===== src/rtl/pop_shot_sequencer_if.sv =====
// rtl/pop_shot_sequencer_if.sv - host config, counter link and gate outputs of pop_shot_sequencer
interface pop_shot_sequencer_if #(
  parameter int WIDTH  = 16,
  parameter int SHOT_W = 8
);
  logic              start;
  logic              abort;
  logic [WIDTH-1:0]  t_pump;
  logic [WIDTH-1:0]  t_dark;
  logic [WIDTH-1:0]  t_probe;
  logic [SHOT_W-1:0] n_shots;
  logic [WIDTH-1:0]  ctr_count;
  logic              ctr_reset;
  logic              ctr_dir;
  logic              pump_o;
  logic              probe_o;
  logic              acq_o;
  logic              busy_o;
  logic              done_o;
  logic              err_o;

  modport master (
    output start, abort, t_pump, t_dark, t_probe, n_shots, ctr_count,
    input  ctr_reset, ctr_dir, pump_o, probe_o, acq_o, busy_o, done_o, err_o
  );

  modport slave (
    input  start, abort, t_pump, t_dark, t_probe, n_shots, ctr_count,
    output ctr_reset, ctr_dir, pump_o, probe_o, acq_o, busy_o, done_o, err_o
  );
endinterface


===== src/rtl/pop_shot_sequencer.sv =====
// rtl/pop_shot_sequencer.sv - pump/dark/probe shot sequencer timed by an external up counter
// Define POP_SEQ_REPEAT_EN to repeat n_shots shots back-to-back per start.
module pop_shot_sequencer #(
  parameter int WIDTH  = 16,
  parameter int SHOT_W = 8
) (
  input  logic               clk,
  input  logic               reset,
  pop_shot_sequencer_if.slave bus
);
  localparam int LW = WIDTH + 2;

  typedef enum logic [1:0] {IDLE, RUN, TAIL} state_t;

  state_t        state, state_nxt;
  logic [LW-1:0] len_in;
  logic [LW-1:0] cnt;
  logic [LW-1:0] end_pump, end_dark, end_len;
  logic          start_ok, start_bad, last_cnt, more_shots;
  logic          ctr_reset_d, busy_d, pump_d, probe_d, done_d, err_d;

  assign len_in    = LW'(bus.t_pump) + LW'(bus.t_dark) + LW'(bus.t_probe);
  assign cnt       = LW'(bus.ctr_count);
  assign start_bad = (len_in == '0) || (len_in > (LW'(1) << WIDTH));
  assign start_ok  = (state == IDLE) && bus.start && !bus.abort && !start_bad;
  assign last_cnt  = (cnt == end_len - LW'(1));

  // Phase edges held as cumulative end points so each gate is a plain compare.
  always_ff @(posedge clk or posedge reset) begin
    if (reset) begin
      end_pump <= '0;
      end_dark <= '0;
      end_len  <= '0;
    end else if (start_ok) begin
      end_pump <= LW'(bus.t_pump);
      end_dark <= LW'(bus.t_pump) + LW'(bus.t_dark);
      end_len  <= len_in;
    end
  end

`ifdef POP_SEQ_REPEAT_EN
  logic [SHOT_W-1:0] shots_left;

  assign more_shots = shots_left > SHOT_W'(1);

  always_ff @(posedge clk or posedge reset) begin
    if (reset) begin
      shots_left <= '0;
    end else if (start_ok) begin
      shots_left <= (bus.n_shots == '0) ? SHOT_W'(1) : bus.n_shots;
    end else if ((state == TAIL) && more_shots && !bus.abort) begin
      shots_left <= shots_left - SHOT_W'(1);
    end
  end
`else
  logic unused_n_shots;

  assign unused_n_shots = ^bus.n_shots;
  assign more_shots     = 1'b0;
`endif

  always_ff @(posedge clk or posedge reset) begin
    if (reset) state <= IDLE;
    else       state <= state_nxt;
  end

  always_comb begin
    state_nxt = state;
    if (bus.abort) begin
      state_nxt = IDLE;
    end else begin
      case (state)
        IDLE:    if (start_ok) state_nxt = RUN;
        RUN:     if (last_cnt) state_nxt = TAIL;
        TAIL:    state_nxt = more_shots ? RUN : IDLE;
        default: state_nxt = IDLE;
      endcase
    end
  end

  // Next values of the registered outputs; gates lag the counter by one cycle.
  always_comb begin
    ctr_reset_d = (state_nxt != RUN);
    busy_d      = (state_nxt != IDLE);
    pump_d      = 1'b0;
    probe_d     = 1'b0;
    done_d      = 1'b0;
    err_d       = 1'b0;
    if (!bus.abort) begin
      if (state == RUN) begin
        pump_d  = (cnt < end_pump);
        probe_d = (cnt >= end_dark) && (cnt < end_len);
      end
      done_d = (state == TAIL) && (state_nxt == IDLE);
      err_d  = (state == IDLE) && bus.start && start_bad;
    end
  end

  always_ff @(posedge clk or posedge reset) begin
    if (reset) begin
      bus.ctr_reset <= 1'b1;
      bus.busy_o    <= 1'b0;
      bus.pump_o    <= 1'b0;
      bus.probe_o   <= 1'b0;
      bus.acq_o     <= 1'b0;
      bus.done_o    <= 1'b0;
      bus.err_o     <= 1'b0;
    end else begin
      bus.ctr_reset <= ctr_reset_d;
      bus.busy_o    <= busy_d;
      bus.pump_o    <= pump_d;
      bus.probe_o   <= probe_d;
      bus.acq_o     <= probe_d;
      bus.done_o    <= done_d;
      bus.err_o     <= err_d;
    end
  end

  assign bus.ctr_dir = 1'b1;
endmodule

===== src/flat_wrapper.sv =====
// flat-port wrapper written by rule: the top's interface ports become plain ports
module pop_shot_sequencer_flat 
#(
  parameter int WIDTH  = 16,
  parameter int SHOT_W = 8
)
  (clk, reset, bus_start, bus_abort, bus_t_pump, bus_t_dark, bus_t_probe, bus_n_shots, bus_ctr_count, bus_ctr_reset, bus_ctr_dir, bus_pump_o, bus_probe_o, bus_acq_o, bus_busy_o, bus_done_o, bus_err_o);
  pop_shot_sequencer_if #(.WIDTH(WIDTH), .SHOT_W(SHOT_W)) bus_i ();
  input  logic clk;
  input  logic reset;
  input wire logic [$bits(bus_i.start)-1:0] bus_start;
  input wire logic [$bits(bus_i.abort)-1:0] bus_abort;
  input wire logic [$bits(bus_i.t_pump)-1:0] bus_t_pump;
  input wire logic [$bits(bus_i.t_dark)-1:0] bus_t_dark;
  input wire logic [$bits(bus_i.t_probe)-1:0] bus_t_probe;
  input wire logic [$bits(bus_i.n_shots)-1:0] bus_n_shots;
  input wire logic [$bits(bus_i.ctr_count)-1:0] bus_ctr_count;
  output wire logic [$bits(bus_i.ctr_reset)-1:0] bus_ctr_reset;
  output wire logic [$bits(bus_i.ctr_dir)-1:0] bus_ctr_dir;
  output wire logic [$bits(bus_i.pump_o)-1:0] bus_pump_o;
  output wire logic [$bits(bus_i.probe_o)-1:0] bus_probe_o;
  output wire logic [$bits(bus_i.acq_o)-1:0] bus_acq_o;
  output wire logic [$bits(bus_i.busy_o)-1:0] bus_busy_o;
  output wire logic [$bits(bus_i.done_o)-1:0] bus_done_o;
  output wire logic [$bits(bus_i.err_o)-1:0] bus_err_o;
  assign bus_i.start = bus_start;
  assign bus_i.abort = bus_abort;
  assign bus_i.t_pump = bus_t_pump;
  assign bus_i.t_dark = bus_t_dark;
  assign bus_i.t_probe = bus_t_probe;
  assign bus_i.n_shots = bus_n_shots;
  assign bus_i.ctr_count = bus_ctr_count;
  assign bus_ctr_reset = bus_i.ctr_reset;
  assign bus_ctr_dir = bus_i.ctr_dir;
  assign bus_pump_o = bus_i.pump_o;
  assign bus_probe_o = bus_i.probe_o;
  assign bus_acq_o = bus_i.acq_o;
  assign bus_busy_o = bus_i.busy_o;
  assign bus_done_o = bus_i.done_o;
  assign bus_err_o = bus_i.err_o;
  pop_shot_sequencer #(.WIDTH(WIDTH), .SHOT_W(SHOT_W)) u_core (.clk(clk), .reset(reset), .bus(bus_i));
endmodule

===== config.mk =====
export PLATFORM = ihp-sg13g2
export DESIGN_NAME = pop_shot_sequencer_flat
export DESIGN_NICKNAME = d
export VERILOG_FILES = /design/src/rtl/pop_shot_sequencer_if.sv /design/src/rtl/pop_shot_sequencer.sv /design/src/flat_wrapper.sv
export SDC_FILE = /design/constraint.sdc
export NUM_CORES = 1
export LEC_CHECK = 0
export ABC_AREA = 0
export BUFFER_PORTS_ARGS = -buffer_cell sg13g2_buf_2
export CAP_MARGIN = 20
export CORE_UTILIZATION = 30
export DETAILED_ROUTE_END_ITERATION = 6
export PLACE_DENSITY = 0.51
export SYNTH_ARGS = -nofsm -noshare
export SYNTH_HDL_FRONTEND = slang
export SYNTH_SLANG_ARGS = --single-unit

===== constraint.sdc =====
create_clock -name clk -period 5.6 [get_ports clk]
set_clock_uncertainty 0.1 [all_clocks]
set_input_delay 1.12 -clock clk [delete_from_list [all_inputs] [get_ports clk]]
set_output_delay 1.12 -clock clk [all_outputs]
set_load 0.02 [all_outputs]

===== ihp-sg13g2_excerpts/config.mk =====
# From ihp-sg13g2/config.mk (excerpt)
# A value set with ?= is a default, which the design's own settings replace.
export DONT_USE_CELLS += \
sg13g2_lgcp_1 \
sg13g2_sighold \
sg13g2_slgcp_1 \
sg13g2_dfrbp_2
export IO_PLACER_V ?= Metal2
export IO_PLACER_H ?= Metal3
export MIN_ROUTING_LAYER    ?= Metal2
export MAX_ROUTING_LAYER    ?= Metal5

===== ihp-sg13g2_excerpts/tech.lef =====
# From ihp-sg13g2/lef/sg13g2_tech.lef (excerpt)
LAYER Metal1
  TYPE ROUTING ;
  DIRECTION HORIZONTAL ;
  PITCH 0.42 ;
  WIDTH 0.16 ;
END Metal1
LAYER Metal2
  TYPE ROUTING ;
  DIRECTION VERTICAL ;
  PITCH 0.48 ;
  WIDTH 0.20 ;
END Metal2
LAYER Metal3
  TYPE ROUTING ;
  DIRECTION HORIZONTAL ;
  PITCH 0.42 ;
  WIDTH 0.20 ;
END Metal3
LAYER Metal4
  TYPE ROUTING ;
  DIRECTION VERTICAL ;
  PITCH 0.48 ;
  WIDTH 0.20 ;
END Metal4
LAYER Metal5
  TYPE ROUTING ;
  DIRECTION HORIZONTAL ;
  PITCH 0.42 ;
  WIDTH 0.20 ;
END Metal5
# From ihp-sg13g2/lef/sg13g2_stdcell.lef (excerpt)
SITE CoreSite
  CLASS CORE ;
  SIZE 0.48 BY 3.78 ;
END CoreSite

===== ihp-sg13g2_excerpts/setRC.tcl =====
# From ihp-sg13g2/setRC.tcl (excerpt)
# Resistance in kohm and capacitance in pF, per um of wire. Final timing uses extracted values instead.
set_layer_rc -layer Metal2 -resistance 2.53519E-03 -capacitance 1.69121E-04
set_layer_rc -layer Metal3 -resistance 1.54329E-03 -capacitance 1.82832E-04
set_layer_rc -layer Metal4 -resistance 6.31424E-04 -capacitance 1.66454E-04
set_layer_rc -layer Metal5 -resistance 6.84051E-04 -capacitance 8.57431E-05
set_wire_rc -signal -resistance 2.07259E-03 -capacitance 1.73072E-04
set_wire_rc -clock -resistance 2.48603E-03 -capacitance 1.44812E-04

===== ihp-sg13g2_excerpts/cells.lib =====
/* Parts of the Liberty data used for synthesis and timing (excerpt, values as in the source). It
   holds, for a selection of cell families, the type with the most instances after synthesis (run
   1). Some cells of the worst setup path after synthesis (run 1) are included. Some of that path's
   arcs have their delay table, in full. Where several tables fit an arc's edges, the slowest sets
   its delay; tables that set no delay on this path are left out. Other cells, attributes and tables
   are omitted. */
/* ihp-sg13g2/lib/sg13g2_stdcell_typ_1p20V_25C.lib */
library (sg13g2_stdcell_typ_1p20V_25C) {
  delay_model : table_lookup;
  capacitive_load_unit (1,pf);
  leakage_power_unit : "1pW";
  time_unit : "1ns";
  voltage_unit : "1V";
  nom_temperature : 25;
  nom_voltage : 1.2;
  operating_conditions (sg13g2_stdcell_typ_1p20V_25C) {
    process : 1;
    temperature : 25;
    voltage : 1.2;
  }
  lu_table_template (TIMING_DELAY_7x7ds1) {
    variable_1 : input_net_transition;
    variable_2 : total_output_net_capacitance;
  }
  cell (sg13g2_a221oi_1) {
    area : 14.5152;
    pin (Y) {
      direction : "output";
      function : "!((A1*A2)+(B1*B2)+C1)";
      max_capacitance : 0.3;
      timing () {
        related_pin : "A1";
        timing_sense : negative_unate;
        timing_type : combinational;
        when : "(A2 * B1 * !B2 * !C1)";
        cell_rise (TIMING_DELAY_7x7ds1) {
          index_1 ("0.0186, 0.0966, 0.174, 0.3294, 0.6408, 1.263, 2.5074");
          index_2 ("0.001, 0.0234, 0.039, 0.0648, 0.108, 0.18, 0.3");
          values ( \
            "0.10679, 0.30735, 0.444921, 0.671691, 1.05128, 1.68375, 2.7378", \
            "0.135137, 0.3378, 0.475713, 0.703604, 1.08316, 1.71695, 2.77014", \
            "0.154811, 0.360753, 0.498959, 0.72667, 1.1073, 1.73988, 2.79421", \
            "0.183059, 0.401952, 0.541986, 0.770378, 1.15091, 1.784, 2.83895", \
            "0.219355, 0.471195, 0.61993, 0.854234, 1.2376, 1.87153, 2.92674", \
            "0.256057, 0.574737, 0.74316, 0.998888, 1.39894, 2.04265, 3.09675", \
            "0.29415, 0.717137, 0.92849, 1.22462, 1.67253, 2.3567, 3.43885" \
          );
        }
      }
    }
    pin (A1) {
      direction : "input";
      capacitance : 0.00296655;
    }
    pin (A2) {
      direction : "input";
      capacitance : 0.00300247;
    }
    pin (B1) {
      direction : "input";
      capacitance : 0.00292453;
    }
    pin (B2) {
      direction : "input";
      capacitance : 0.00302059;
    }
    pin (C1) {
      direction : "input";
      capacitance : 0.0028559;
    }
  }
  cell (sg13g2_buf_4) {
    area : 14.5152;
    pin (X) {
      direction : "output";
      function : "A";
      max_capacitance : 1.2;
      timing () {
        related_pin : "A";
        timing_sense : positive_unate;
        timing_type : combinational;
        cell_fall (TIMING_DELAY_7x7ds1) {
          index_1 ("0.0186, 0.0966, 0.174, 0.3294, 0.6408, 1.263, 2.5074");
          index_2 ("0.001, 0.0936, 0.156, 0.2592, 0.432, 0.72, 1.2");
          values ( \
            "0.0624446, 0.126646, 0.162059, 0.219971, 0.3164, 0.47678, 0.744084", \
            "0.0998451, 0.165055, 0.200625, 0.258456, 0.354944, 0.515315, 0.782426", \
            "0.124525, 0.191821, 0.227359, 0.285247, 0.381483, 0.541902, 0.809068", \
            "0.159644, 0.231784, 0.267445, 0.325087, 0.421314, 0.581694, 0.848629", \
            "0.206049, 0.287523, 0.324136, 0.381138, 0.476863, 0.636349, 0.903047", \
            "0.260422, 0.356317, 0.393672, 0.451581, 0.546171, 0.704788, 0.970741", \
            "0.316414, 0.433542, 0.476436, 0.536923, 0.632485, 0.792146, 1.05667" \
          );
        }
      }
    }
    pin (A) {
      direction : "input";
      capacitance : 0.00370215;
    }
  }
  cell (sg13g2_nand2_1) {
    area : 7.2576;
    cell_leakage_power : 81.2456;
    pin (Y) {
      direction : "output";
      function : "!(A*B)";
      max_capacitance : 0.3;
    }
    pin (A) {
      direction : "input";
      capacitance : 0.00288593;
    }
    pin (B) {
      direction : "input";
      capacitance : 0.00297812;
    }
  }
  cell (sg13g2_nor2_1) {
    area : 7.2576;
    cell_leakage_power : 82.9235;
    pin (Y) {
      direction : "output";
      function : "!(A+B)";
      max_capacitance : 0.3;
    }
    pin (A) {
      direction : "input";
      capacitance : 0.00304068;
    }
    pin (B) {
      direction : "input";
      capacitance : 0.00291906;
    }
  }
  cell (sg13g2_o21ai_1) {
    area : 9.072;
    cell_leakage_power : 126.64;
    pin (Y) {
      direction : "output";
      function : "!((A1+A2)*B1)";
      max_capacitance : 0.3;
      timing () {
        related_pin : "A1";
        timing_sense : negative_unate;
        timing_type : combinational;
        cell_fall (TIMING_DELAY_7x7ds1) {
          index_1 ("0.0186, 0.0966, 0.174, 0.3294, 0.6408, 1.263, 2.5074");
          index_2 ("0.001, 0.0234, 0.039, 0.0648, 0.108, 0.18, 0.3");
          values ( \
            "0.0463427, 0.141384, 0.206096, 0.312835, 0.491527, 0.788969, 1.28459", \
            "0.0732122, 0.176555, 0.241735, 0.348663, 0.527427, 0.824863, 1.32033", \
            "0.089886, 0.206298, 0.274053, 0.382101, 0.560917, 0.858647, 1.35448", \
            "0.11147, 0.254549, 0.329951, 0.444608, 0.626838, 0.925009, 1.42063", \
            "0.137592, 0.328458, 0.419869, 0.550991, 0.749079, 1.05726, 1.55546", \
            "0.166737, 0.433131, 0.552685, 0.716619, 0.949946, 1.29328, 1.81636", \
            "0.199399, 0.565233, 0.732938, 0.954609, 1.25187, 1.66783, 2.264" \
          );
        }
      }
    }
    pin (A1) {
      direction : "input";
      capacitance : 0.00337155;
    }
    pin (A2) {
      direction : "input";
      capacitance : 0.0033406;
    }
    pin (B1) {
      direction : "input";
      capacitance : 0.00320963;
    }
  }
}

# Word-level counts from Yosys, hierarchy flattened
# Index checks and enable logic that the tools add are counted.
# op_classes
magnitude_cmp,4
add_sub_neg,3
n_reduce_logical,13
n_eq_ne,4
n_mux,10
# ops
operator,n
$add 17x16->18,1
$eq 16x18->1,1
$ge 16x18->1,1
$gt 18x17->1 const B,1
$logic_not 18->1,1
$lt 16x18->1,1
$sub 18x1->18 const B,1
$add 16x16->17,1
$lt 16x16->1,1
$logic_and 1x1->1,6
$mux 1,6
$mux 2,3
$logic_not 2->1,2
$pmux 2 s2,1
$eq 2x1->1 const B,1
$eq 2x2->1 const B,1
$logic_not 1->1,2
$ne 2x1->1 const B,1
$reduce_bool 2->1,1
$logic_or 1x1->1,1
# totals
word_cells,44
output_inout_bits,8
regBits,60
inputBits,76

# Logic depth before layout (Yosys ltp)
# Gate-level depths: netlist (run 1).
# depth
ltp_word,12
depth_mapped,26
depth_no_buf,17

# Worst setup path before layout (run 1)
# OpenSTA, ideal clock, no wires.
# synth_path
path_type,in2reg
from,in bus_t_pump[3]
to,reg u_core.end_pump[8]
cell_stages,25
setup_slack_ns,1.281
required_time_ns,5.378
setup_time_ns,0.122
path_buffers,8
t_arrival_ns,4.097
path_cell_list,buf_4 or2_1 buf_4 and2_1 a221oi_1 buf_2 a22oi_1 buf_4 a22oi_1 buf_4 xnor2_1 mux2_1 or3_1 nor3_1 o21ai_1 a221oi_1 a221oi_1 a21o_1 a221oi_1 buf_2 mux2_2 buf_8 nand2_2 buf_8 mux2_1
# synth_between
elab_chain_len,6
word_cells_on_any_way,7
classes_between,add/sub: 2; order compare: 1; reduce/logical: 4
# synth_lines
element,line_no,text
start: declaration,flat_wrapper.sv:13,input wire logic [$bits(bus_i.t_pump)-1:0] bus_t_pump;
$add 16x16->17 (*),pop_shot_sequencer.sv:22,assign len_in = LW'(bus.t_pump) + LW'(bus.t_dark) + LW'(bus.t_probe);
$add 17x16->18 (*),pop_shot_sequencer.sv:22,
$gt 18x17->1 / $logic_not 18->1 (equally long branches),pop_shot_sequencer.sv:24,assign start_bad = (len_in == '0) || (len_in > (LW'(1) << WIDTH));
$logic_or 1x1->1 (*),pop_shot_sequencer.sv:24,
$logic_not 1->1 (*),pop_shot_sequencer.sv:25,assign start_ok = (state == IDLE) && bus.start && !bus.abort && !start_bad;
$logic_and 1x1->1 (*),pop_shot_sequencer.sv:25,
end signal: assignment,pop_shot_sequencer.sv:35,end_pump <= LW'(bus.t_pump);
end: declaration,pop_shot_sequencer.sv:18,"logic [LW-1:0] end_pump, end_dark, end_len;"
# Mark *: on every way between the ends. The rest lies on a longest branch, timed or not.
# A chain may end at the register's enable or synchronous reset.

# Worst setup path after layout (run 1)
# layout_path
from,in bus_t_pump[1]
to,reg u_core.end_pump[4]
# Same word-level chain as after synthesis.

# The excerpt's cells in the synthesized netlist (run 1)
# synth_cells_by_type
cell,n,area_um2
o21ai_1,86,780.2
nor2_1,76,551.6
nand2_1,72,522.5
a221oi_1,36,522.5
buf_4,10,145.2
other types (31),575,8281.6
all cells,855,10803.6

# Slew, load and delay along the worst setup path after synthesis (run 1)
# OpenSTA, ideal clock, no wires.
# synth_path_start
path_type,in2reg
input_arrival_ns,1.1200
# synth_path_arcs
cell,pins,edges,in_slew_ns,load_pF,cell_delay_ns,t_out_ns
buf_4,A->X,fall->fall,0.0000,0.0220,0.0680,1.1880
or2_1,A->X,fall->fall,0.0311,0.0036,0.1048,1.2928
buf_4,A->X,fall->fall,0.0296,0.0141,0.0768,1.3696
and2_1,B->X,fall->fall,0.0263,0.0030,0.0699,1.4396
a221oi_1,B2->Y,fall->rise,0.0223,0.0027,0.1235,1.5631
buf_2,A->X,rise->rise,0.1033,0.0181,0.1222,1.6853
a22oi_1,A2->Y,rise->fall,0.0509,0.0036,0.0720,1.7573
buf_4,A->X,fall->fall,0.0680,0.0183,0.0983,1.8556
a22oi_1,B1->Y,fall->rise,0.0306,0.0039,0.0787,1.9343
buf_4,A->X,rise->rise,0.0741,0.0222,0.1181,2.0524
xnor2_1,B->Y,rise->rise,0.0413,0.0051,0.0898,2.1421
mux2_1,S->X,rise->fall,0.0855,0.0054,0.1804,2.3225
or3_1,B->X,fall->fall,0.0425,0.0030,0.1436,2.4661
nor3_1,A->Y,fall->rise,0.0346,0.0129,0.1876,2.6537
o21ai_1,A1->Y,rise->fall,0.1996,0.0058,0.1196,2.7733
a221oi_1,A1->Y,fall->rise,0.0742,0.0088,0.1976,2.9710
a221oi_1,A1->Y,rise->fall,0.1803,0.0110,0.1671,3.1381
a21o_1,A1->X,fall->fall,0.1342,0.0029,0.1373,3.2754
a221oi_1,B1->Y,fall->rise,0.0282,0.0027,0.1136,3.3890
buf_2,A->X,rise->rise,0.1058,0.0232,0.1309,3.5200
mux2_2,S->X,rise->fall,0.0605,0.0084,0.1906,3.7106
buf_8,A->X,fall->fall,0.0452,0.0166,0.0812,3.7918
nand2_2,A->Y,fall->rise,0.0228,0.0225,0.0532,3.8450
buf_8,A->X,rise->rise,0.0749,0.0510,0.1030,3.9480
mux2_1,S->X,rise->fall,0.0407,0.0014,0.1493,4.0973
# synth_capture
t_arrival_ns,4.0973
required_time_ns,5.3778
setup_slack_ns,1.2805

==> metrics.txt, run 1 <==
# TYPE chip_impl_metric gauge
chip_impl_info{name="result_of_the_run",value="finished, violations left"} 1
chip_impl_info{name="failed_checks",value="max-fanout violations"} 1
chip_impl_metric{name="num_antenna_cells",unit=""} 0
chip_impl_metric{name="routabilityCongestion",unit=""} 0.4874
chip_impl_metric{name="hold_path_depth",unit=""} 1
chip_impl_info{name="reg2reg_to",value="u_core.bus.ctr_reset"} 1
chip_impl_metric{name="num-nets-final",unit=""} 999
chip_impl_metric{name="detailroute.via_count",unit=""} 5785
chip_impl_info{name="worst_path_most_repeated_cell",value="sg13g2_a221oi_1"} 1
chip_impl_metric{name="max_stage_delay",unit="ns"} 0.39
chip_impl_metric{name="final.setup.worst_slack",unit="ns"} 0.7591
chip_impl_metric{name="finalMaxSlewViolations",unit=""} 0
chip_impl_metric{name="cts_htree_levels",unit=""} 4
chip_impl_metric{name="die_outline_area",unit="mm2"} 0.05053
chip_impl_metric{name="tap-cell-count",unit=""} 0
chip_impl_metric{name="placeableCoreArea",unit="mm2"} 0.03503
chip_impl_info{name="crit_path_start",value="bus_t_pump[1]"} 1
chip_impl_metric{name="cts-buffers-inserted",unit=""} 17
chip_impl_metric{name="detailed_place_hpwl",unit="um"} 20790
chip_impl_metric{name="wirelength",unit="um"} 25340
chip_impl_metric{name="cts-hold-fix-buffers",unit=""} 0
chip_impl_metric{name="design_power_total",unit="mW"} 2.030
chip_impl_metric{name="sequential_share_of_power",unit="%"} 40.0
chip_impl_metric{name="slew_headroom",unit="%"} 82.86
chip_impl_metric{name="powerDensity",unit="mW/mm2"} 171.2
chip_impl_metric{name="first_global_vias",unit=""} 5954
chip_impl_metric{name="timing.critical_path.depth",unit=""} 20
chip_impl_metric{name="hold_viol_final",unit=""} 0
chip_impl_metric{name="final-setup-viol-count",unit=""} 0
chip_impl_metric{name="maximum_clock_frequency",unit="GHz"} 0.2066
chip_impl_info{name="synth_ff_type",value="sg13g2_dfrbpq_1"} 1
chip_impl_metric{name="max_fanout_violation_count",unit=""} 1
chip_impl_metric{name="critical_path_arrival",unit="ns"} 4.91
chip_impl_metric{name="ant_nets",unit=""} 0
chip_impl_metric{name="combinationalPowerShare",unit="%"} 30.7
chip_impl_info{name="unrepaired_setup_endpoints_after_global_routing",value="false"} 1
chip_impl_info{name="cts_tree",value="built"} 1
chip_impl_metric{name="number_of_antenna_violations_at_the_first_check_in_global_routing",unit=""} 0
chip_impl_info{name="min-delay-path-class",value="register to register"} 1
chip_impl_metric{name="syn-instance-count",unit=""} 855
chip_impl_metric{name="first_pass_grt_wire_length",unit="um"} 39340
chip_impl_info{name="yosysMostFrequentCell",value="sg13g2_o21ai_1"} 1
chip_impl_metric{name="vdd_drop_max",unit="V"} 0.003303
chip_impl_metric{name="num_io_pins",unit=""} 84
chip_impl_info{name="area_leader_netlist",value="sg13g2_dfrbpq_1"} 1
chip_impl_metric{name="leakagePower",unit="nW"} 1497
chip_impl_metric{name="postSynthNetCount",unit=""} 931
chip_impl_metric{name="worst_pin_slew",unit="ns"} 0.4297
chip_impl_metric{name="final_layout_size_suffix_gt1_share",unit="%"} 11.34
chip_impl_metric{name="totalNegativeSetupSlack",unit="ns"} 0
chip_impl_metric{name="clk_pin_slew",unit="ns"} 0.03
chip_impl_metric{name="dr.first_iter.drc_count",unit=""} 211
chip_impl_metric{name="place_ws",unit="ns"} 0.4019
chip_impl_info{name="criticalPathCategory",value="primary input to register"} 1
chip_impl_metric{name="drt_drc_violations_left",unit=""} 0
chip_impl_metric{name="netlist-cell-type-count",unit=""} 36
chip_impl_metric{name="rows",unit=""} 49
chip_impl_metric{name="route.detailed.wl_per_inst",unit="um"} 27.37
chip_impl_metric{name="hold-worst-slack",unit="ns"} 0.1729
chip_impl_metric{name="area_delta_synth_final",unit="%"} 9.773
chip_impl_metric{name="initial_core_util",unit="%"} 30.85
chip_impl_info{name="critPathTopFamily",value="compound AO/OA/AOI/OAI gates"} 1
chip_impl_metric{name="max_cap_viol_count",unit=""} 0
chip_impl_metric{name="drt_pre_antenna_iters",unit=""} 4
chip_impl_metric{name="worstSkewPairLatency",unit="ns"} 0.30
chip_impl_info{name="path_cells",value="buf_2, a22oi_1, o21ai_1, nand2_2, xnor2_1, a221oi_1, nand3b_1, nand4_1, o21ai_1, nor2_1, a221oi_1, a221oi_1, a221oi_1, nand3_1, a221oi_1, buf_1, mux2_2, nand2_2, buf_2, mux2_1"} 1
chip_impl_metric{name="fin_crit",unit="ns"} 4.841
chip_impl_metric{name="critPathRequiredTime",unit="ns"} 5.67
chip_impl_metric{name="power_switching",unit="mW"} 0.5819
chip_impl_metric{name="internal_power",unit="mW"} 1.447
chip_impl_info{name="endpoint_kind",value="register"} 1
chip_impl_metric{name="overall_global_routing_resource_usage",unit="%"} 6.679
chip_impl_metric{name="post-route-period-util",unit="%"} 86.44
chip_impl_metric{name="clock_power_share",unit="%"} 29.3
chip_impl_metric{name="grt_start_max_net_pins",unit=""} 17
chip_impl_metric{name="dieHeight",unit="um"} 224.8
chip_impl_info{name="worst_setup_path_endpoint",value="u_core.end_pump[4]"} 1
chip_impl_metric{name="power_switching_share",unit="%"} 28.67
chip_impl_info{name="cp_slowest_cell",value="sg13g2_a221oi_1"} 1
chip_impl_metric{name="yosys_register_bits",unit=""} 59
chip_impl_info{name="post_synth_most_frequent_cells",value="sg13g2_o21ai_1, sg13g2_nor2_1, sg13g2_nand2_1, sg13g2_inv_1, sg13g2_dfrbpq_1"} 1
chip_impl_metric{name="r2r_setup_slack",unit="ns"} 3.00
chip_impl_metric{name="synth.yosys.warnings",unit=""} 1
chip_impl_metric{name="die_width",unit="um"} 224.8
chip_impl_info{name="setup.worst_path.start_class",value="primary input"} 1
chip_impl_metric{name="postCtsSetupBuffers",unit=""} 0
chip_impl_metric{name="synthesis.area",unit="mm2"} 0.01080
chip_impl_metric{name="portBuffers",unit=""} 74
chip_impl_metric{name="yosysTopAreaCellShare",unit="%"} 26.75
chip_impl_metric{name="cts_resized",unit=""} 0
chip_impl_metric{name="critical_path.n_buffers_inverters",unit=""} 3
chip_impl_metric{name="synth-seq-area-share",unit="%"} 26.75
chip_impl_metric{name="worst_case_clock_buffer_depth",unit=""} 2
chip_impl_metric{name="worst-r2r-cell-count",unit=""} 16
chip_impl_metric{name="post_synth.cell_area_avg",unit="um2"} 12.64
chip_impl_metric{name="tritoncts_num_sinks",unit=""} 59
chip_impl_metric{name="viasPerCell",unit=""} 6.247
chip_impl_info{name="netlist_top_cells_area",value="sg13g2_dfrbpq_1, sg13g2_o21ai_1, sg13g2_xnor2_1"} 1
chip_impl_info{name="crit-reg2reg-launch",value="u_core.end_len[0]"} 1
chip_impl_metric{name="total_congestion_overflow",unit=""} 0
chip_impl_metric{name="crit_path_max_fanout",unit=""} 8
chip_impl_info{name="clock_root_buffer_master",value="sg13g2_buf_8"} 1
layer usage:
metal | wire length (um) | global-route usage (%) | part of all wire, %
Metal2 | 12920 | 15.43 | 51
Metal3 | 12140 | 11.63 | 48
Metal4 | 283 | 0 | 1.1
Metal5 | 0 | 0 | 0
cell usage in the layout (no fill, tap or decap), types with 2 or more instances in the layout:
cell              n
sg13g2_nand3_1   25
sg13g2_dfrbpq_1  59
sg13g2_buf_1     41
sg13g2_nand3b_1   5
sg13g2_o21ai_1   86
sg13g2_buf_16    16
sg13g2_nand2_2    5
sg13g2_and4_1     4
sg13g2_or4_1      2
sg13g2_inv_1     74
sg13g2_or2_1     17
sg13g2_nor2b_1   21
sg13g2_nor2_1    76
sg13g2_xnor2_1   53
sg13g2_nand4_1    8
sg13g2_a221oi_1  36
sg13g2_a22oi_1   30
sg13g2_buf_2     78
sg13g2_xor2_1    29
sg13g2_a21o_1    15
sg13g2_and2_1    22
sg13g2_nand2_1   72
sg13g2_and3_1     5
sg13g2_nor3_1    36
sg13g2_a21oi_1   46
sg13g2_nand2b_1  19
sg13g2_or3_1      7
sg13g2_mux2_1    22
sg13g2_nor4_1    10
worst min path at each step:
| stage | start | endpoint | slack, ns |
|---|---|---|---|
| final | u_core.state[0] | u_core.bus.done_o | 0.17 |
| after global routing | u_core.state[0] | u_core.bus.done_o | 0.19 |
| after CTS | u_core.state[0] | u_core.bus.done_o | 0.17 |
| after detailed placement | u_core.state[0] | u_core.bus.done_o | 0.17 |
| after global placement | u_core.state[0] | u_core.bus.done_o | 0.17 |
| after floorplan | u_core.state[0] | u_core.bus.done_o | 0.15 |
area by class of cell:
type,instances,area (um2)
sequential,59,2890
timing repair buffer,119,1005
clock inverter,5,27.22
multi-input combinational,656,6806
clock buffer,17,749.3
fill,2361,23170
tie,1,7.258
inverter,69,375.6
registers in the layout (all words and copies together) (netlist names):
signal	count
u_core.bus.busy_o	1
u_core.bus.ctr_reset	1
u_core.bus.probe_o	1
u_core.end_pump	16
u_core.bus.pump_o	1
u_core.end_len	18
u_core.bus.done_o	1
u_core.state	2
u_core.end_dark	17
u_core.bus.err_o	1
cells by family (layout without fill, tap and decap cells):
family,count (synthesis),in the layout,share of synthesized area [%]
AOI/OAI and AO/OA,215,215,20.97
xor gates and xnor gates,82,82,11.02
buffers and inverters,139,210,10.19
muxes,23,23,3.880
other,1,1,0.06718
and+or+nand+nor,336,336,27.12
DFF,59,59,26.75
per-stage QoR:
stage | std cells | utilization, % | cell area, um2
after global placement | 904 | 31.64 | 11080
after detailed placement | 904 | 31.64 | 11080
after global routing | 926 | 33.86 | 11860
after CTS | 926 | 33.86 | 11860
after floorplan | 855 | - | 10800
final | 926 | 33.86 | 11860
power by group through the flow:
stage | Clock, mW | Combinational, mW | Sequential, mW
after floorplan | 0 | 0.499 | 0.793
after global placement | 0 | 0.613 | 0.816
after detailed placement | 0 | 0.622 | 0.816
after CTS | 0.601 | 0.624 | 0.812
after global routing | 0.622 | 0.698 | 0.825
final | 0.595 | 0.623 | 0.812
worst register-to-register path, stage by stage (launching register included):
cell	delay [ns]
sg13g2_dfrbpq_1	0.21
sg13g2_inv_1	0.07
sg13g2_nand2_1	0.12
sg13g2_nor3_1	0.20
sg13g2_and2_1	0.15
sg13g2_nand2_1	0.10
sg13g2_nor3_1	0.15
sg13g2_nand2b_1	0.15
sg13g2_nor3_1	0.18
sg13g2_and2_1	0.16
sg13g2_and4_1	0.21
sg13g2_xnor2_1	0.08
sg13g2_o21ai_1	0.09
sg13g2_a22oi_1	0.08
sg13g2_nor4_1	0.24
sg13g2_nor2_1	0.09
sg13g2_or2_1	0.11
Note: power is estimated with default switching activity, not from simulation.
==> inputs of run 2 (changes only) <==
Settings changed: CORE_ASPECT_RATIO set to 2, SLEW_MARGIN set to 20.
==> metrics.txt, run 2 (synthesized netlist as in run 1, its figures left out) <==
# TYPE chip_impl_metric gauge
chip_impl_info{name="result_of_the_run",value="finished, violations left"} 1
chip_impl_info{name="failed_checks",value="max-fanout violations"} 1
chip_impl_metric{name="clk_pin_slew",unit="ns"} 0.03
chip_impl_metric{name="dpl_cell_area",unit="mm2"} 0.01122
chip_impl_metric{name="post-route-period-util",unit="%"} 86.29
chip_impl_metric{name="cts_resized",unit=""} 0
chip_impl_metric{name="overall_global_routing_resource_usage",unit="%"} 7.234
chip_impl_metric{name="hold_viol_final",unit=""} 0
chip_impl_metric{name="final-setup-viol-count",unit=""} 0
chip_impl_info{name="biggestRegsByFlops",value="u_core.end_len: 18 flops, u_core.end_dark: 17 flops, u_core.end_pump: 16 flops"} 1
chip_impl_metric{name="slew_headroom",unit="%"} 71.30
chip_impl_metric{name="powerDensity",unit="mW/mm2"} 171.9
chip_impl_metric{name="largest_register_ffs",unit=""} 18
chip_impl_metric{name="drt_drc_violations_left",unit=""} 0
chip_impl_info{name="cts_tree",value="built"} 1
chip_impl_metric{name="viasPerCell",unit=""} 6.452
chip_impl_metric{name="route.detailed.wl_per_inst",unit="um"} 28.92
chip_impl_metric{name="portBuffers",unit=""} 74
chip_impl_metric{name="drt_pre_antenna_iters",unit=""} 5
chip_impl_metric{name="cts_htree_levels",unit=""} 4
chip_impl_metric{name="num_io_pins",unit=""} 84
chip_impl_metric{name="routabilityCongestion",unit=""} 0.4781
chip_impl_metric{name="finalInstanceArea",unit="mm2"} 0.01200
chip_impl_metric{name="ant_nets",unit=""} 0
chip_impl_metric{name="worstSkewPairLatency",unit="ns"} 0.30
chip_impl_metric{name="die_width",unit="um"} 169.2
chip_impl_metric{name="metal2_layer_wirelength_in_the_final_routing",unit="um"} 15570
chip_impl_metric{name="dr.first_iter.drc_count",unit=""} 373
chip_impl_metric{name="max_fanout_violation_count",unit=""} 1
chip_impl_metric{name="initial_core_util",unit="%"} 30.49
chip_impl_info{name="layout_common_cells",value="sg13g2_o21ai_1, sg13g2_buf_2, sg13g2_nor2_1, sg13g2_inv_1, sg13g2_nand2_1"} 1
chip_impl_info{name="setup.worst_path.start_class",value="primary input"} 1
chip_impl_metric{name="totalNegativeSetupSlack",unit="ns"} 0
chip_impl_metric{name="critPathRequiredTime",unit="ns"} 5.67
chip_impl_metric{name="crit_path_max_fanout",unit=""} 8
chip_impl_metric{name="postCtsSetupBuffers",unit=""} 0
chip_impl_metric{name="fin_crit",unit="ns"} 4.832
chip_impl_metric{name="worst_pin_slew",unit="ns"} 0.7197
chip_impl_metric{name="critical_path_arrival",unit="ns"} 4.90
chip_impl_metric{name="first_global_vias",unit=""} 5925
chip_impl_info{name="max_flop_register",value="u_core.end_len"} 1
chip_impl_info{name="criticalPathCategory",value="primary input to register"} 1
chip_impl_info{name="endpoint_kind",value="register"} 1
chip_impl_metric{name="total_congestion_overflow",unit=""} 0
chip_impl_metric{name="grt_start_max_net_pins",unit=""} 17
chip_impl_metric{name="wirelength",unit="um"} 26990
chip_impl_metric{name="dieHeight",unit="um"} 303.4
chip_impl_metric{name="rows",unit=""} 70
chip_impl_metric{name="leakagePower",unit="nW"} 1504
chip_impl_metric{name="finalNonFillerCells",unit=""} 933
chip_impl_metric{name="numPlacedInstances",unit=""} 911
chip_impl_info{name="final_common_cell",value="sg13g2_o21ai_1"} 1
chip_impl_metric{name="dr_wl_metal4",unit="um"} 1533
chip_impl_metric{name="final_layout_size_suffix_gt1_share",unit="%"} 12.00
chip_impl_metric{name="metal3WireLength",unit="um"} 9880
chip_impl_metric{name="first_pass_grt_wire_length",unit="um"} 41010
chip_impl_metric{name="detailroute.via_count",unit=""} 6020
chip_impl_metric{name="cts-buffers-inserted",unit=""} 17
chip_impl_metric{name="vdd_drop_max",unit="V"} 0.004972
chip_impl_metric{name="number_of_antenna_violations_at_the_first_check_in_global_routing",unit=""} 0
chip_impl_metric{name="r2r_setup_slack",unit="ns"} 2.80
chip_impl_info{name="min-delay-path-class",value="register to register"} 1
chip_impl_metric{name="num-nets-final",unit=""} 1006
chip_impl_metric{name="maximum_clock_frequency",unit="GHz"} 0.2069
chip_impl_metric{name="cts-hold-fix-buffers",unit=""} 0
chip_impl_metric{name="die_outline_area",unit="mm2"} 0.05133
chip_impl_metric{name="num_antenna_cells",unit=""} 0
chip_impl_metric{name="detailed_place_hpwl",unit="um"} 22290
chip_impl_metric{name="area_delta_synth_final",unit="%"} 11.02
chip_impl_metric{name="tritoncts_num_sinks",unit=""} 59
chip_impl_info{name="clock_root_buffer_master",value="sg13g2_buf_8"} 1
chip_impl_metric{name="tap-cell-count",unit=""} 0
chip_impl_metric{name="placeableCoreArea",unit="mm2"} 0.03544
chip_impl_metric{name="worst_case_clock_buffer_depth",unit=""} 2
chip_impl_info{name="unrepaired_setup_endpoints_after_global_routing",value="false"} 1
chip_impl_metric{name="finalMaxSlewViolations",unit=""} 0
chip_impl_metric{name="max_cap_viol_count",unit=""} 0
## run 2: final timing paths
| kind | depth (start not counted) | startpoint | end |
|---|---|---|---|
| max | 21 | bus_t_pump[1] | u_core.end_dark[9] |
| max in group asynchronous | 5 | reset | u_core.end_pump[12] |
| min reg2reg | 1 | u_core.state[0] | u_core.bus.done_o |
| min | 1 | u_core.state[0] | u_core.bus.done_o |
| max reg2reg | 16 | u_core.end_len[1] | u_core.state[0] |
| min in group asynchronous | 2 | reset | u_core.end_dark[3] |
## run 2: where the power goes
| group | switching (mW) | internal, mW |
|---|---|---|
| Clock | 0.176 | 0.430 |
| Sequential | 0.0701 | 0.746 |
| Combinational | 0.358 | 0.280 |
## run 2: layout make-up
| class | count | area [um2] |
|---|---|---|
| inverters | 69 | 375.6 |
| clock buffers | 17 | 749.3 |
| flip-flops and latches | 59 | 2890 |
| fillers | 2452 | 23440 |
| tie cells | 1 | 7.258 |
| repair buffers | 126 | 1139 |
| multi-input cells | 656 | 6806 |
| clock inverters | 5 | 27.22 |
## run 2: per-stage QoR
| stage | util (%) | hold WS [ns] | setup WS [ns] | power [mW] |
|---|---|---|---|---|
| final | 33.85 | 0.1742 | 0.7678 | 2.062 |
| after global routing | 33.85 | 0.1895 | 0.3714 | 2.181 |
| after detailed placement | 31.66 | 0.1691 | 0.4436 | 1.462 |
| after floorplan | - | 0.1496 | 1.281 | 1.292 |
| after global placement | 31.66 | 0.1705 | 0.3835 | 1.456 |
| after CTS | 33.85 | 0.1744 | 0.7456 | 2.073 |
## run 2: critical path, stage by stage
cell and delay (ns):
sg13g2_buf_2 0.10, sg13g2_a22oi_1 0.21, sg13g2_o21ai_1 0.13, sg13g2_a221oi_1 0.35
sg13g2_a22oi_1 0.18, sg13g2_a22oi_1 0.26, sg13g2_xnor2_1 0.15, sg13g2_mux2_1 0.19
sg13g2_or3_1 0.16, sg13g2_nor3_1 0.27, sg13g2_o21ai_1 0.15, sg13g2_a221oi_1 0.24
sg13g2_a221oi_1 0.20, sg13g2_a21o_1 0.15, sg13g2_a221oi_1 0.12, sg13g2_buf_1 0.24
sg13g2_xnor2_1 0.15, sg13g2_buf_2 0.18, sg13g2_buf_2 0.16, sg13g2_o21ai_1 0.09
sg13g2_a22oi_1 0.08
## run 2: routing by layer
layer,part of all wire [%],vias to the layer above,track usage (%)
Metal4,5.7,0,0.4999
Metal3,37,170,9.233
Metal5,0,-,0
Metal1,-,3133,-
Metal2,58,2717,20.40
==> inputs of run 3 (changes only) <==
Clock period 5.6 ns to 5.65 ns, I/O delays scaled along.
==> metrics.txt, run 3 (synthesized netlist as in run 1, its figures left out) <==
# TYPE chip_impl_metric gauge
chip_impl_metric{name="r2r_setup_slack",unit="ns"} 2.93
chip_impl_metric{name="ant_nets",unit=""} 0
chip_impl_metric{name="overall_global_routing_resource_usage",unit="%"} 7.115
chip_impl_metric{name="worst_case_clock_buffer_depth",unit=""} 2
chip_impl_metric{name="hold_viol_final",unit=""} 0
chip_impl_metric{name="cts_resized",unit=""} 0
chip_impl_metric{name="detailroute.via_count",unit=""} 5962
chip_impl_metric{name="critPathRequiredTime",unit="ns"} 5.70
chip_impl_metric{name="final-setup-viol-count",unit=""} 0
chip_impl_metric{name="critical_path.n_buffers_inverters",unit=""} 4
chip_impl_metric{name="worst_pin_slew",unit="ns"} 0.7022
chip_impl_metric{name="vdd_drop_max",unit="V"} 0.002521
chip_impl_metric{name="viasPerCell",unit=""} 6.411
chip_impl_metric{name="worst-r2r-cell-count",unit=""} 16
chip_impl_metric{name="total_congestion_overflow",unit=""} 0
chip_impl_metric{name="num-nets-final",unit=""} 1003
chip_impl_info{name="clock_root_buffer_master",value="sg13g2_buf_8"} 1
chip_impl_metric{name="wirelength",unit="um"} 26860
chip_impl_info{name="min_delay_worst_endpoint",value="u_core.bus.done_o"} 1
chip_impl_metric{name="grt_start_max_net_pins",unit=""} 17
chip_impl_info{name="cts_tree",value="built"} 1
chip_impl_info{name="unrepaired_setup_endpoints_after_global_routing",value="false"} 1
chip_impl_info{name="min-delay-path-class",value="register to register"} 1
chip_impl_metric{name="number_of_antenna_violations_at_the_first_check_in_global_routing",unit=""} 0
chip_impl_info{name="path_cells",value="buf_2, a22oi_1, o21ai_1, a221oi_1, buf_1, xor2_1, a221oi_1, nand3b_1, nand4_1, o21ai_1, nor2_1, a221oi_1, a221oi_1, a221oi_1, nand3_1, a221oi_1, buf_1, xnor2_1, nand2_2, buf_2, a221oi_1"} 1
chip_impl_metric{name="drt_pre_antenna_iters",unit=""} 7
chip_impl_metric{name="final_util",unit="%"} 33.66
chip_impl_metric{name="portBuffers",unit=""} 74
chip_impl_metric{name="largest_register_ffs",unit=""} 18
chip_impl_info{name="critPathTopFamily",value="compound AO/OA/AOI/OAI gates"} 1
chip_impl_info{name="hp-start",value="u_core.state[0]"} 1
chip_impl_metric{name="dieHeight",unit="um"} 303.4
chip_impl_metric{name="placeableCoreArea",unit="mm2"} 0.03544
chip_impl_metric{name="maximum_clock_frequency",unit="GHz"} 0.2027
chip_impl_metric{name="die_width",unit="um"} 169.2
chip_impl_info{name="biggestRegsByFlops",value="u_core.end_len: 18 flops, u_core.end_dark: 17 flops, u_core.end_pump: 16 flops"} 1
chip_impl_metric{name="num_antenna_cells",unit=""} 0
chip_impl_metric{name="tap-cell-count",unit=""} 0
chip_impl_info{name="crit-reg2reg-launch",value="u_core.end_len[1]"} 1
chip_impl_metric{name="crit_path_max_fanout",unit=""} 8
chip_impl_metric{name="numPlacedInstances",unit=""} 908
chip_impl_metric{name="detailed_place_hpwl",unit="um"} 22540
chip_impl_metric{name="finalMaxSlewViolations",unit=""} 0
chip_impl_metric{name="critical_path_arrival",unit="ns"} 4.99
chip_impl_metric{name="dr.first_iter.drc_count",unit=""} 351
chip_impl_metric{name="max_stage_delay",unit="ns"} 0.29
chip_impl_metric{name="powerDensity",unit="mW/mm2"} 170.2
chip_impl_metric{name="finalNonFillerCells",unit=""} 930
chip_impl_info{name="failed_checks",value="design-rule violations, max-fanout violations"} 1
chip_impl_metric{name="max_fanout_violation_count",unit=""} 1
chip_impl_info{name="final_common_cell",value="sg13g2_o21ai_1"} 1
chip_impl_metric{name="initial_core_util",unit="%"} 30.49
chip_impl_info{name="reg2reg_to",value="u_core.bus.ctr_reset"} 1
chip_impl_metric{name="leakagePower",unit="nW"} 1510
chip_impl_metric{name="area_delta_synth_final",unit="%"} 10.38
chip_impl_metric{name="num_io_pins",unit=""} 84
chip_impl_metric{name="tritoncts_num_sinks",unit=""} 59
chip_impl_metric{name="routabilityCongestion",unit=""} 0.4768
chip_impl_metric{name="drt_drc_violations_left",unit=""} 4
chip_impl_info{name="setup.worst_path.start_class",value="primary input"} 1
chip_impl_info{name="endpoint_kind",value="register"} 1
chip_impl_metric{name="max_cap_viol_count",unit=""} 0
chip_impl_info{name="result_of_the_run",value="finished, violations left"} 1
chip_impl_info{name="cp_slowest_cell",value="sg13g2_a221oi_1"} 1
chip_impl_metric{name="slew_headroom",unit="%"} 71.99
chip_impl_metric{name="postCtsSetupBuffers",unit=""} 0
chip_impl_metric{name="worstSkewPairLatency",unit="ns"} 0.30
chip_impl_metric{name="first_pass_grt_wire_length",unit="um"} 40280
chip_impl_metric{name="totalNegativeSetupSlack",unit="ns"} 0
chip_impl_metric{name="rows",unit=""} 70
chip_impl_metric{name="fin_crit",unit="ns"} 4.934
chip_impl_metric{name="clk_pin_slew",unit="ns"} 0.03
chip_impl_info{name="criticalPathCategory",value="primary input to register"} 1
chip_impl_info{name="layout_common_cells",value="sg13g2_o21ai_1, sg13g2_buf_2, sg13g2_nor2_1, sg13g2_inv_1, sg13g2_nand2_1"} 1
chip_impl_metric{name="post-route-period-util",unit="%"} 87.34
chip_impl_metric{name="die_outline_area",unit="mm2"} 0.05133
chip_impl_info{name="max_flop_register",value="u_core.end_len"} 1
chip_impl_metric{name="cts_htree_levels",unit=""} 4
chip_impl_metric{name="first_global_vias",unit=""} 5667
chip_impl_metric{name="final_layout_size_suffix_gt1_share",unit="%"} 11.94
chip_impl_metric{name="cts-hold-fix-buffers",unit=""} 0
chip_impl_metric{name="cts-buffers-inserted",unit=""} 17
chip_impl_info{name="worst_path_most_repeated_cell",value="sg13g2_a221oi_1"} 1
chip_impl_metric{name="route.detailed.wl_per_inst",unit="um"} 28.88
chip_impl_metric{name="hold_path_depth",unit=""} 1
## run 3: cell types whose count changed in the layout (fill, tap and decap cells not counted)
cell / before / now
sg13g2_buf_1: 41 / 39
sg13g2_buf_8: 4 / 2
sg13g2_buf_2: 77 / 81
sg13g2_buf_4: 5 / 2
## run 3: layout make-up
cell class              instances  area, um2
flip-flops and latches         59       2890
fillers                      2452      23510
repair buffers                123       1071
clock buffers                  17      749.3
clock inverters                 5      27.22
multi-input cells             656       6806
inverters                      69      375.6
tie cells                       1      7.258
## run 3: per-stage QoR
stage	instance area (um2)	power [mW]	setup slack [ns]	hold slack, ns
5_1_grt	11930	2.141	0.3411	0.1910
2_1_floorplan	10800	1.281	1.321	0.1496
6_report	11930	2.030	0.7156	0.1736
4_1_cts	11930	2.042	0.6929	0.1787
3_3_place_gp	11150	1.433	0.4242	0.1685
3_5_place_dp	11150	1.442	0.3918	0.1723
## run 3: how the worst max path moves through the flow
stage / startpoint / end / slack, ns / depth (start not counted)
after floorplan: bus_t_pump[3] / u_core.end_pump[8] / 1.32 / 25
after global placement: bus_t_pump[1] / u_core.end_len[6] / 0.42 / 21
after detailed placement: bus_t_pump[1] / u_core.end_len[6] / 0.39 / 21
after CTS: bus_t_pump[1] / u_core.end_len[6] / 0.69 / 21
after global routing: bus_t_pump[1] / u_core.end_len[6] / 0.34 / 21
final: bus_t_pump[1] / u_core.end_len[6] / 0.72 / 21
## run 3: power breakdown
| group | switching [mW] | total, mW | internal [mW] |
|---|---|---|---|
| sequential | 0.0669 | 0.806 | 0.739 |
| clock | 0.168 | 0.595 | 0.426 |
| combinational | 0.357 | 0.629 | 0.272 |
## run 3: routing by layer
metal	wire [um]	vias to the layer above	GRT usage [%]	share of wire, %
Metal1	-	3123	-	-
Metal2	16030	2678	20.80	60
Metal4	1148	5	0.09481	4.3
Metal5	11	-	0	0.041
Metal3	9670	156	8.818	36
## run 3: worst register-to-register path, stage by stage (launching register included)
cell             delay, ns
sg13g2_dfrbpq_1       0.20
sg13g2_inv_1          0.07
sg13g2_nand2_1        0.09
sg13g2_nor3_1         0.23
sg13g2_and2_1         0.17
sg13g2_nand2_1        0.11
sg13g2_nor3_1         0.15
sg13g2_nand2b_1       0.14
sg13g2_nor3_1         0.19
sg13g2_and2_1         0.16
sg13g2_and4_1         0.20
sg13g2_xnor2_1        0.07
sg13g2_o21ai_1        0.10
sg13g2_a22oi_1        0.09
sg13g2_nor4_1         0.30
sg13g2_nor2_1         0.11
sg13g2_or2_1          0.12
